## config.mk

```make
export PLATFORM = ihp-sg13g2
export DESIGN_NAME = dma_cmd_issuer_flat
export DESIGN_NICKNAME = d
export VERILOG_FILES = /design/src/rtl/dma_cmd_issuer_if.sv /design/src/rtl/dma_cmd_issuer.sv /design/src/flat_wrapper.sv
export SDC_FILE = /design/constraint.sdc
export NUM_CORES = 1
export LEC_CHECK = 0
export BUFFER_PORTS_ARGS = -buffer_cell sg13g2_buf_2
export CELL_PAD_IN_SITES_DETAIL_PLACEMENT = 1
export CELL_PAD_IN_SITES_GLOBAL_PLACEMENT = 1
export CORE_UTILIZATION = 40
export CTS_CLUSTER_SIZE = 5
export DETAILED_ROUTE_END_ITERATION = 7
export PLACE_DENSITY_LB_ADDON = 0.1
export SLEW_MARGIN = 5
export SYNTH_ARGS = -nofsm -noshare
export SYNTH_HDL_FRONTEND = slang
export SYNTH_SLANG_ARGS = --single-unit
export TNS_END_PERCENT = 100
```

## constraint.sdc

```tcl
create_clock -name clk -period 1.9 [get_ports clk]
set_input_delay 0.19 -clock clk [delete_from_list [all_inputs] [get_ports clk]]
set_output_delay 0.19 -clock clk [all_outputs]
set_load 0.02 [all_outputs]
```

## src/rtl/dma_cmd_issuer_if.sv

```systemverilog
// Host command port and BA-engine start/status bundle for dma_cmd_issuer.
// The master modport is the issuer's view; slave is the host/engine side.
interface dma_cmd_issuer_if #(
  parameter int ADDR_W = 32,
  parameter int LEN_W  = 16
);
  logic              cmd_valid_i;
  logic              cmd_ready_o;
  logic [ADDR_W-1:0] cmd_src_i;
  logic [ADDR_W-1:0] cmd_dst_i;
  logic [LEN_W-1:0]  cmd_len_i;
  logic              start_o;
  logic [ADDR_W-1:0] src_addr_o;
  logic [ADDR_W-1:0] dst_addr_o;
  logic [LEN_W-1:0]  byte_len_o;
  logic              idle_i;
  logic              done_i;
  logic              busy_o;
  logic              irq_o;
  logic [7:0]        cmp_cnt_o;
  logic              err_o;
  logic              err_clr_i;

  modport master (
    input  cmd_valid_i, cmd_src_i, cmd_dst_i, cmd_len_i,
    input  idle_i, done_i, err_clr_i,
    output cmd_ready_o, start_o, src_addr_o, dst_addr_o, byte_len_o,
    output busy_o, irq_o, cmp_cnt_o, err_o
  );

  modport slave (
    output cmd_valid_i, cmd_src_i, cmd_dst_i, cmd_len_i,
    output idle_i, done_i, err_clr_i,
    input  cmd_ready_o, start_o, src_addr_o, dst_addr_o, byte_len_o,
    input  busy_o, irq_o, cmp_cnt_o, err_o
  );
endinterface

```

## src/rtl/dma_cmd_issuer.sv

```systemverilog
// Queues host copy commands and issues them one at a time to the BA engine,
// tracking each transfer through the engine's idle/done levels.
module dma_cmd_issuer #(
  parameter int ADDR_W      = 32,
  parameter int LEN_W       = 16,
  parameter int DEPTH       = 4,
  parameter int TIMEOUT_CYC = 1024
) (
  input  logic             clk,
  input  logic             rst_n,
  dma_cmd_issuer_if.master bus
);

  localparam int PTR_W = $clog2(DEPTH);
  localparam int CNT_W = PTR_W + 1;
  localparam int TMO_W = $clog2(TIMEOUT_CYC);
  localparam int ENT_W = 2 * ADDR_W + LEN_W;

  typedef enum logic [2:0] {
    S_IDLE      = 3'd0,
    S_WAIT_IDLE = 3'd1,
    S_START     = 3'd2,
    S_BUSY      = 3'd3,
    S_CPL       = 3'd4
  } state_e;

  state_e            state_q, state_d;
  logic [ENT_W-1:0]  mem_q [DEPTH];
  logic [ENT_W-1:0]  mem_d [DEPTH];
  logic [PTR_W-1:0]  wr_ptr_q, wr_ptr_d;
  logic [PTR_W-1:0]  rd_ptr_q, rd_ptr_d;
  logic [CNT_W-1:0]  count_q, count_d;
  logic [ADDR_W-1:0] src_q, src_d;
  logic [ADDR_W-1:0] dst_q, dst_d;
  logic [LEN_W-1:0]  len_q, len_d;
  logic              ack_q, ack_d;
  logic [TMO_W-1:0]  tmo_q, tmo_d;
  logic              err_q, err_d;
  logic [7:0]        cmp_q, cmp_d;
  logic              start_q, start_d;
  logic              irq_q, irq_d;
  logic              busy_q, busy_d;
  logic              ready_q, ready_d;

  logic              push_s;
  logic              pop_s;
  logic              head_zero_s;
  logic              tmo_hit_s;
  logic              cpl_s;
  logic [ENT_W-1:0]  head_s;

  // FIFO control: push/pop qualification, pointer and occupancy updates.
  always_comb begin
    push_s      = bus.cmd_valid_i && (count_q != CNT_W'(DEPTH));
    pop_s       = (state_q == S_IDLE) && (count_q != {CNT_W{1'b0}});
    head_s      = mem_q[rd_ptr_q];
    head_zero_s = (head_s[LEN_W-1:0] == {LEN_W{1'b0}});
    mem_d       = mem_q;
    wr_ptr_d    = wr_ptr_q;
    rd_ptr_d    = rd_ptr_q;
    count_d     = count_q;
    if (push_s) begin
      mem_d[wr_ptr_q] = {bus.cmd_src_i, bus.cmd_dst_i, bus.cmd_len_i};
      wr_ptr_d        = wr_ptr_q + PTR_W'(1);
    end else begin
      wr_ptr_d = wr_ptr_q;
    end
    if (pop_s) begin
      rd_ptr_d = rd_ptr_q + PTR_W'(1);
    end else begin
      rd_ptr_d = rd_ptr_q;
    end
    case ({push_s, pop_s})
      2'b10:   count_d = count_q + CNT_W'(1);
      2'b01:   count_d = count_q - CNT_W'(1);
      default: count_d = count_q;
    endcase
  end

  // Transfer tracking terms used by both next-state and output logic.
  always_comb begin
    cpl_s     = ack_q && bus.done_i;
    tmo_hit_s = (tmo_q == TMO_W'(TIMEOUT_CYC - 2));
  end

  // Next-state logic.
  always_comb begin
    state_d = state_q;
    case (state_q)
      S_IDLE: begin
        if (pop_s) begin
          state_d = head_zero_s ? S_CPL : S_WAIT_IDLE;
        end else begin
          state_d = S_IDLE;
        end
      end
      S_WAIT_IDLE: begin
        if (bus.idle_i) begin
          state_d = S_START;
        end else begin
          state_d = S_WAIT_IDLE;
        end
      end
      S_START: state_d = S_BUSY;
      S_BUSY: begin
        if (cpl_s) begin
          state_d = S_CPL;
        end else if (tmo_hit_s) begin
          state_d = S_IDLE;
        end else begin
          state_d = S_BUSY;
        end
      end
      S_CPL:   state_d = S_IDLE;
      default: state_d = S_IDLE;
    endcase
  end

  // Output and datapath logic; host-visible outputs are registered from the
  // next state so they line up with the state they describe.
  always_comb begin
    src_d   = src_q;
    dst_d   = dst_q;
    len_d   = len_q;
    ack_d   = ack_q;
    tmo_d   = tmo_q;
    err_d   = err_q;
    if (pop_s) begin
      {src_d, dst_d, len_d} = head_s;
    end else begin
      {src_d, dst_d, len_d} = {src_q, dst_q, len_q};
    end
    if (bus.err_clr_i) begin
      err_d = 1'b0;
    end else begin
      err_d = err_q;
    end
    case (state_q)
      S_START: begin
        ack_d = 1'b0;
        tmo_d = {TMO_W{1'b0}};
      end
      S_BUSY: begin
        // Only an idle drop seen during this transfer arms completion, so a
        // done level left over from the previous transfer is ignored.
        ack_d = ack_q || !bus.idle_i;
        if (cpl_s) begin
          tmo_d = tmo_q;
        end else begin
          tmo_d = tmo_q + TMO_W'(1);
          if (tmo_hit_s) begin
            err_d = 1'b1;
          end else begin
            err_d = err_d;
          end
        end
      end
      default: begin
        ack_d = ack_q;
        tmo_d = tmo_q;
      end
    endcase
    start_d = (state_d == S_START);
    irq_d   = (state_d == S_CPL);
    cmp_d   = (state_d == S_CPL) ? (cmp_q + 8'd1) : cmp_q;
    busy_d  = (state_d != S_IDLE) || (count_d != {CNT_W{1'b0}});
    ready_d = (count_d != CNT_W'(DEPTH));
  end

  // FSM state register.
  always_ff @(posedge clk or negedge rst_n) begin
    if (!rst_n) begin
      state_q <= S_IDLE;
    end else begin
      state_q <= state_d;
    end
  end

  // FIFO storage and pointers.
  always_ff @(posedge clk or negedge rst_n) begin
    if (!rst_n) begin
      for (int i = 0; i < DEPTH; i++) begin
        mem_q[i] <= {ENT_W{1'b0}};
      end
      wr_ptr_q <= {PTR_W{1'b0}};
      rd_ptr_q <= {PTR_W{1'b0}};
      count_q  <= {CNT_W{1'b0}};
    end else begin
      mem_q    <= mem_d;
      wr_ptr_q <= wr_ptr_d;
      rd_ptr_q <= rd_ptr_d;
      count_q  <= count_d;
    end
  end

  // Latched command, transfer tracking and host-visible output registers.
  always_ff @(posedge clk or negedge rst_n) begin
    if (!rst_n) begin
      src_q   <= {ADDR_W{1'b0}};
      dst_q   <= {ADDR_W{1'b0}};
      len_q   <= {LEN_W{1'b0}};
      ack_q   <= 1'b0;
      tmo_q   <= {TMO_W{1'b0}};
      err_q   <= 1'b0;
      cmp_q   <= 8'd0;
      start_q <= 1'b0;
      irq_q   <= 1'b0;
      busy_q  <= 1'b0;
      ready_q <= 1'b1;
    end else begin
      src_q   <= src_d;
      dst_q   <= dst_d;
      len_q   <= len_d;
      ack_q   <= ack_d;
      tmo_q   <= tmo_d;
      err_q   <= err_d;
      cmp_q   <= cmp_d;
      start_q <= start_d;
      irq_q   <= irq_d;
      busy_q  <= busy_d;
      ready_q <= ready_d;
    end
  end

  assign bus.cmd_ready_o = ready_q;
  assign bus.start_o     = start_q;
  assign bus.src_addr_o  = src_q;
  assign bus.dst_addr_o  = dst_q;
  assign bus.byte_len_o  = len_q;
  assign bus.busy_o      = busy_q;
  assign bus.irq_o       = irq_q;
  assign bus.cmp_cnt_o   = cmp_q;
  assign bus.err_o       = err_q;

endmodule

```

## src/flat_wrapper.sv

```systemverilog
// flat-port wrapper written by rule: the top's interface ports become plain ports
module dma_cmd_issuer_flat 
#(
  parameter int ADDR_W      = 32,
  parameter int LEN_W       = 16,
  parameter int DEPTH       = 4,
  parameter int TIMEOUT_CYC = 1024
)
  (clk, rst_n, bus_cmd_valid_i, bus_cmd_src_i, bus_cmd_dst_i, bus_cmd_len_i, bus_idle_i, bus_done_i, bus_err_clr_i, bus_cmd_ready_o, bus_start_o, bus_src_addr_o, bus_dst_addr_o, bus_byte_len_o, bus_busy_o, bus_irq_o, bus_cmp_cnt_o, bus_err_o);
  dma_cmd_issuer_if #(.ADDR_W(ADDR_W), .LEN_W(LEN_W)) bus_i ();
  input  logic clk;
  input  logic rst_n;
  input wire logic [$bits(bus_i.cmd_valid_i)-1:0] bus_cmd_valid_i;
  input wire logic [$bits(bus_i.cmd_src_i)-1:0] bus_cmd_src_i;
  input wire logic [$bits(bus_i.cmd_dst_i)-1:0] bus_cmd_dst_i;
  input wire logic [$bits(bus_i.cmd_len_i)-1:0] bus_cmd_len_i;
  input wire logic [$bits(bus_i.idle_i)-1:0] bus_idle_i;
  input wire logic [$bits(bus_i.done_i)-1:0] bus_done_i;
  input wire logic [$bits(bus_i.err_clr_i)-1:0] bus_err_clr_i;
  output wire logic [$bits(bus_i.cmd_ready_o)-1:0] bus_cmd_ready_o;
  output wire logic [$bits(bus_i.start_o)-1:0] bus_start_o;
  output wire logic [$bits(bus_i.src_addr_o)-1:0] bus_src_addr_o;
  output wire logic [$bits(bus_i.dst_addr_o)-1:0] bus_dst_addr_o;
  output wire logic [$bits(bus_i.byte_len_o)-1:0] bus_byte_len_o;
  output wire logic [$bits(bus_i.busy_o)-1:0] bus_busy_o;
  output wire logic [$bits(bus_i.irq_o)-1:0] bus_irq_o;
  output wire logic [$bits(bus_i.cmp_cnt_o)-1:0] bus_cmp_cnt_o;
  output wire logic [$bits(bus_i.err_o)-1:0] bus_err_o;
  assign bus_i.cmd_valid_i = bus_cmd_valid_i;
  assign bus_i.cmd_src_i = bus_cmd_src_i;
  assign bus_i.cmd_dst_i = bus_cmd_dst_i;
  assign bus_i.cmd_len_i = bus_cmd_len_i;
  assign bus_i.idle_i = bus_idle_i;
  assign bus_i.done_i = bus_done_i;
  assign bus_i.err_clr_i = bus_err_clr_i;
  assign bus_cmd_ready_o = bus_i.cmd_ready_o;
  assign bus_start_o = bus_i.start_o;
  assign bus_src_addr_o = bus_i.src_addr_o;
  assign bus_dst_addr_o = bus_i.dst_addr_o;
  assign bus_byte_len_o = bus_i.byte_len_o;
  assign bus_busy_o = bus_i.busy_o;
  assign bus_irq_o = bus_i.irq_o;
  assign bus_cmp_cnt_o = bus_i.cmp_cnt_o;
  assign bus_err_o = bus_i.err_o;
  dma_cmd_issuer #(.ADDR_W(ADDR_W), .LEN_W(LEN_W), .DEPTH(DEPTH), .TIMEOUT_CYC(TIMEOUT_CYC)) u_core (.clk(clk), .rst_n(rst_n), .bus(bus_i));
endmodule
```

==> results.toml, run 1 <==
[timing]
period_needed_ns = 1.68
hold_ws_ns = 0.0789
tns_ns = 0
slew_viol_final = 0
slew_headroom_pct = 81.2
fmax_mhz = 594
worst_slew_pin_slew_ns = 0.472
final.period_utilization_pct = 88.6
timing.final.hold_violations = 0
finClkSkew_ns = 0.00856
drv_fanout = 1
rsz0062_at_grt = "false"
setup_viol = 0

[pwr]
p_per_area_mw_per_mm2 = 1020
peakVddDrop_mv = 8.07
p_leak_nw = 2880
p_total_mw = 42.7

[die]
taps = 0
io_pins = 179
row_count = 76
die-area_sq_mm = 0.107
die_w_microns = 327
fp.coreArea_sq_mm = 0.0836
initial_utilization_pct = 40.7
fp.dieH_microns = 327

[clock_network]
h-tree-depth = 4
clockBufferDepth = 3
cts_hold_buf = 12
cts_resized = 0
clk_pin_slew_ns = 0.02
cts_root_buf = "buf_16"
cts_tree = "done"
clock_latency_ns = 0.33
cts.sinks = 433
cts_setup_buffers = 0
cts_made_buffers = 104

[logic_synthesis]
synth-seq-area-share_pct = 62.4
avgSynthCellArea_sq_um = 29.1
synthTopCellsByArea = "dfrbpq_1 62%, mux2_1 22%, mux4_1 9.0%"
synth_top_area_cell = "dfrbpq_1"
synth.distinct_cells = 29
synth_seq_cells = 433
synth_top_area_share_pct = 62.4
ys_warn_count = 1
synthFlopType = "dfrbpq_1"
synthTopCellsByCount = "433 x dfrbpq_1, 404 x mux2_1, 80 x mux4_1"
syn_nets = 1254
syn_inst = 1168
syn_area_sq_mm = 0.0340
yosysMostFrequentCell = "dfrbpq_1"

[critical_path]
crit_path_max_fanout = 8
critPathRequiredTime_ns = 2.10
end_kind = "flop"
critPathKind = "reg -> reg"
critPathLaunchType = "flop"
cp.arrival_ns = 1.89

[route]
first_pass_iters = 6
ant_nets = 0
drt-total-wl_microns = 64400
wl_per_cell_microns = 40.5
drc = 0
vias = 10900
vias_per_cell = 6.83
drtIter0Drc = 271

[cells_and_area]
antenna_cells = 0
area_growth_pct = 23.0
drive_gt1_share_pct = 22.0
nNetsFinal = 1668
final_cells = 1590

[global_route]
grt_pass1_vias = 12800
grt_use_total_pct = 7.97
grt_antenna_before_repair = 0
grt_pass1_wl_microns = 98600
gr-total-overflow = 0
grt_max_degree = 17

[job]
max-cap-violations = 0

[place]
place_inst = 1464
gp_congestion = 0.492
dp_hpwl_microns = 47100
portBuffers = 178

[min_path]
hold_path_class = "in -> reg"

[status]
status = "complete, but fails checks"
violations = "fanout limit"
## where the power goes
group	switching (mW)	internal, mW
Combinational	4.07	6.32
Clock	3.35	8.60
Sequential	1.69	18.6
## state kept, by name (all words and copies together), names as in the netlist, 2 cells and up
name                   count
u_core.bus.src_addr_o     32
u_core.state_q             2
u_core.rd_ptr_q            2
u_core.mem_q             320
u_core.bus.byte_len_o     16
u_core.wr_ptr_q            2
u_core.tmo_q              10
u_core.bus.cmp_cnt_o       8
u_core.bus.dst_addr_o     32
u_core.count_q             3
## stage by stage
| step | setup WS (ns) | utilization (%) | area, sq um |
|---|---|---|---|
| 2_1_floorplan | 0.519 | - | 34000 |
| 3_3_place_gp | 0.209 | 43.7 | 36500 |
| 3_5_place_dp | 0.187 | 43.7 | 36500 |
| 4_1_cts | 0.144 | 50.1 | 41800 |
| 5_1_grt | 0.0665 | 50.1 | 41800 |
| 6_report | 0.216 | 50.1 | 41800 |
## worst max-delay path: stages (launching register included)
cell and delay [ns]:
dfrbpq_1 0.19, buf_8 0.11, buf_1 0.14, mux4_1 0.28, nor4_2 0.18, nand4_1 0.18, buf_1 0.19, o21ai_1 0.16
xor2_1 0.12
## layer usage
metal   track usage, %  vias up  wire, microns  share of wire (%)
Metal5               0        -              0                  0
Metal4          0.0955        0            340               0.53
Metal3            13.8       35          30800                 48
Metal2            18.4     5214          33300                 52
Metal1               -     5617              -                  -
## path summary, 6_finish.rpt
path | to | start | slack, ns | cells after the start
min in group asynchronous | u_core.mem_q[221]$_DFFE_PN0P_ | rst_n | 0.26 | 2
worst min register to register | u_core.bus.cmp_cnt_o[7]$_DFFE_PN0P_ | u_core.bus.cmp_cnt_o[7]$_DFFE_PN0P_ | 0.28 | 1
worst max-delay path | u_core.bus.cmp_cnt_o[0]$_DFFE_PN0P_ | u_core.rd_ptr_q[0]$_DFFE_PN0P_ | 0.22 | 8
worst min-delay path | u_core.mem_q[143]$_DFFE_PN0P_ | bus_cmd_src_i[15] | 0.08 | 2
worst max register to register | u_core.bus.cmp_cnt_o[0]$_DFFE_PN0P_ | u_core.rd_ptr_q[0]$_DFFE_PN0P_ | 0.22 | 8
max in group asynchronous | u_core.bus.byte_len_o[5]$_DFFE_PN0P_ | rst_n | 1.02 | 4
## cell usage in the layout (no fill, tap or decap), drive strengths merged, types with 4 or more instances in the layout
master	n
a21o	4
a21oi	11
a22oi	5
and2	6
and3	4
buf	490
dfrbpq	433
dlygate4sd3	12
inv	14
mux2	404
mux4	80
nand2	24
nand2b	6
nand3	14
nand4	8
nor2	17
nor2b	6
nor3	10
nor4	8
o21ai	16
xnor2	9
xor2	4
## cell type report
type                       count  area [sq um]
clock buffer                 113          5130
timing repair buffer         389          3500
clock inverter                 1          7.26
inverter                      13          70.8
multi-input combinational    641         11900
fill                        4700         41700
sequential                   433         21200
## logic make-up after synthesis
logic type / count (synthesis) / synth area share [%]
buf+inv: 94 / 2.58
mux: 484 / 30.5
flops: 433 / 62.4
simple gates: 108 / 2.97
compound gates: 36 / 1.03
xor+xnor: 13 / 0.555
Power figures use the tool's default switching activity.
==> inputs of run 2 (changes only) <==
- ABC_CLOCK_PERIOD_IN_PS: not set -> 1900
- MAX_ROUTING_LAYER: not set -> Metal4
- PLACE_DENSITY_LB_ADDON: 0.1 -> 0.25
==> run 2 against run 1 <==
  * The run still ends with fanout limit unresolved
  * Combinational power about the same
  * Register-to-register slack about the same
  * Largest power group unchanged
  * Die area unchanged
  * Clock skew down 0.0015 ns
  * Global-route usage up 2.8 points
  * Via count about the same
  * Hold slack about the same
  * Sequential power about the same
==> results.toml, run 2 (same netlist as run 1, synthesis figures left out) <==
[status]
status = "complete, but fails checks"
violations = "fanout limit"

[cells_and_area]
largest-register = "u_core.mem_q"
layout_common_cells = "433 x dfrbpq_1, 404 x mux2_1, 213 x buf_2"
antenna_cells = 0
area_growth_pct = 22.4
largest_reg_flops = 320
nNetsFinal = 1656
fin_area_sq_mm = 0.0416
mostFrequentLayoutCell = "dfrbpq_1"
drive_gt1_share_pct = 21.9

[place]
dp_hpwl_microns = 46600
portBuffers = 178
place_area_sq_mm = 0.0365
gp_congestion = 0.621
dp_slack_ns = 0.214

[clock_network]
cts_made_buffers = 104
cts_root_buf = "buf_16"
clockBufferDepth = 3
h-tree-depth = 4
cts_resized = 0
clk_pin_slew_ns = 0.02
clock_latency_ns = 0.33
cts.sinks = 433
cts_tree = "done"

[pwr]
p_per_area_mw_per_mm2 = 1020
p_total_mw = 42.6
p_leak_nw = 2890
peakVddDrop_mv = 17.6

[critical_path]
slowest_delay_ns = 0.27
critPathRequiredTime_ns = 2.10
critPathKind = "reg -> reg"
slowest_stage = "mux4_1"
cp.arrival_ns = 1.89
critPathLaunchType = "flop"
crit_path_max_fanout = 7
end_kind = "flop"
crit_chain = "buf_2 > buf_4 > mux4_1 > nor4_2 > nand4_1 > buf_1 > o21ai_1 > xor2_1"

[timing]
slew_headroom_pct = 82.1
finClkSkew_ns = 0.00710
setup_viol = 0
worst_slew_pin_slew_ns = 0.449
slew_viol_final = 0
final.period_utilization_pct = 89.1
timing.final.hold_violations = 0
period_needed_ns = 1.69
drv_fanout = 1
hold_ws_ns = 0.0793
fmax_mhz = 591
layout_setup_ws_ns = 0.208
tns_ns = 0
rsz0062_at_grt = "false"

[die]
row_count = 76
fp.dieH_microns = 327
die-area_sq_mm = 0.107
die_w_microns = 327
fp.coreArea_sq_mm = 0.0836
taps = 0
io_pins = 179
initial_utilization_pct = 40.7

[global_route]
grt_max_degree = 17
grt_use_total_pct = 10.8
gr-total-overflow = 0
grt_pass1_wl_microns = 97400
grt_antenna_before_repair = 0
grt_pass1_vias = 12600

[route]
route.metal4.wl_microns = 488
ant_nets = 0
wl_metal2_microns = 33700
vias = 10900
drt-total-wl_microns = 63800
wl_per_cell_microns = 40.4
drtIter0Drc = 386
first_pass_iters = 4
drc = 0
route.metal3.wl_microns = 29600
vias_per_cell = 6.89

[job]
max-cap-violations = 0

[min_path]
hold_path_class = "in -> reg"
==> run 2: cell count changes in the layout (fill, tap and decap cells not counted) <==
cell / change
buf_2: -5
buf_1: +4
dlygate4sd3_1: -11
buf_8: -2
buf_4: +2
==> run 2: through the flow <==
step,util (%),std cells
after floorplan,-,1168
after global placement,43.7,1463
after detailed placement,43.7,1463
after CTS,49.8,1578
after global routing,49.8,1578
final,49.8,1578
==> run 2: report_power, final <==
group	internal [mW]	total, mW	switching, mW
Sequential	18.6	20.4	1.74
Clock	8.60	12.0	3.36
Combinational	6.27	10.3	4.04
==> run 2: timing repair <==
| action | in CTS | in global routing |
|---|---|---|
| setup buffers | 0 | 0 |
| hold buffers | 1 | 0 |
| hold endpoints to repair | 1 | 0 |
==> run 2: area by class of cell <==
class,count,area [sq um]
Clock inverter,1,7.26
Sequential cell,433,21200
Fill cell,4684,41900
Clock buffer,113,5130
Inverter,13,70.8
Timing Repair Buffer,377,3290
Multi-Input combinational cell,641,11900
==> run 2: worst paths after layout <==
kind	cells after the start	slack (ns)	startpoint	to
setup / recovery	8	0.21	u_core.rd_ptr_q[0]$_DFFE_PN0P_	u_core.bus.cmp_cnt_o[0]$_DFFE_PN0P_
hold / removal	2	0.08	bus_cmd_src_i[8]	u_core.mem_q[56]$_DFFE_PN0P_
setup reg to reg	8	0.21	u_core.rd_ptr_q[0]$_DFFE_PN0P_	u_core.bus.cmp_cnt_o[0]$_DFFE_PN0P_
hold reg to reg	1	0.28	u_core.bus.cmp_cnt_o[7]$_DFFE_PN0P_	u_core.bus.cmp_cnt_o[7]$_DFFE_PN0P_
max in group asynchronous	4	1.09	rst_n	u_core.mem_q[167]$_DFFE_PN0P_
min in group asynchronous	1	0.17	rst_n	u_core.mem_q[131]$_DFFE_PN0P_
==> run 2: worst max-delay path, delay by kind of cell (launching register included) <==
kind / cells / cell delay (ns)
xor+xnor: 1 / 0.13
mux: 1 / 0.27
simple gates: 2 / 0.37
buf+inv: 3 / 0.44
flops: 1 / 0.19
compound gates: 1 / 0.16
==> run 2: metal layers <==
layer | vias to the layer above | global-route usage [%] | part of all wire [%]
Metal3 | 51 | 13.1 | 46
Metal1 | 5568 | - | -
Metal4 | 0 | 0.111 | 0.76
Metal2 | 5248 | 18.5 | 53
Metal5 | - | - | 0
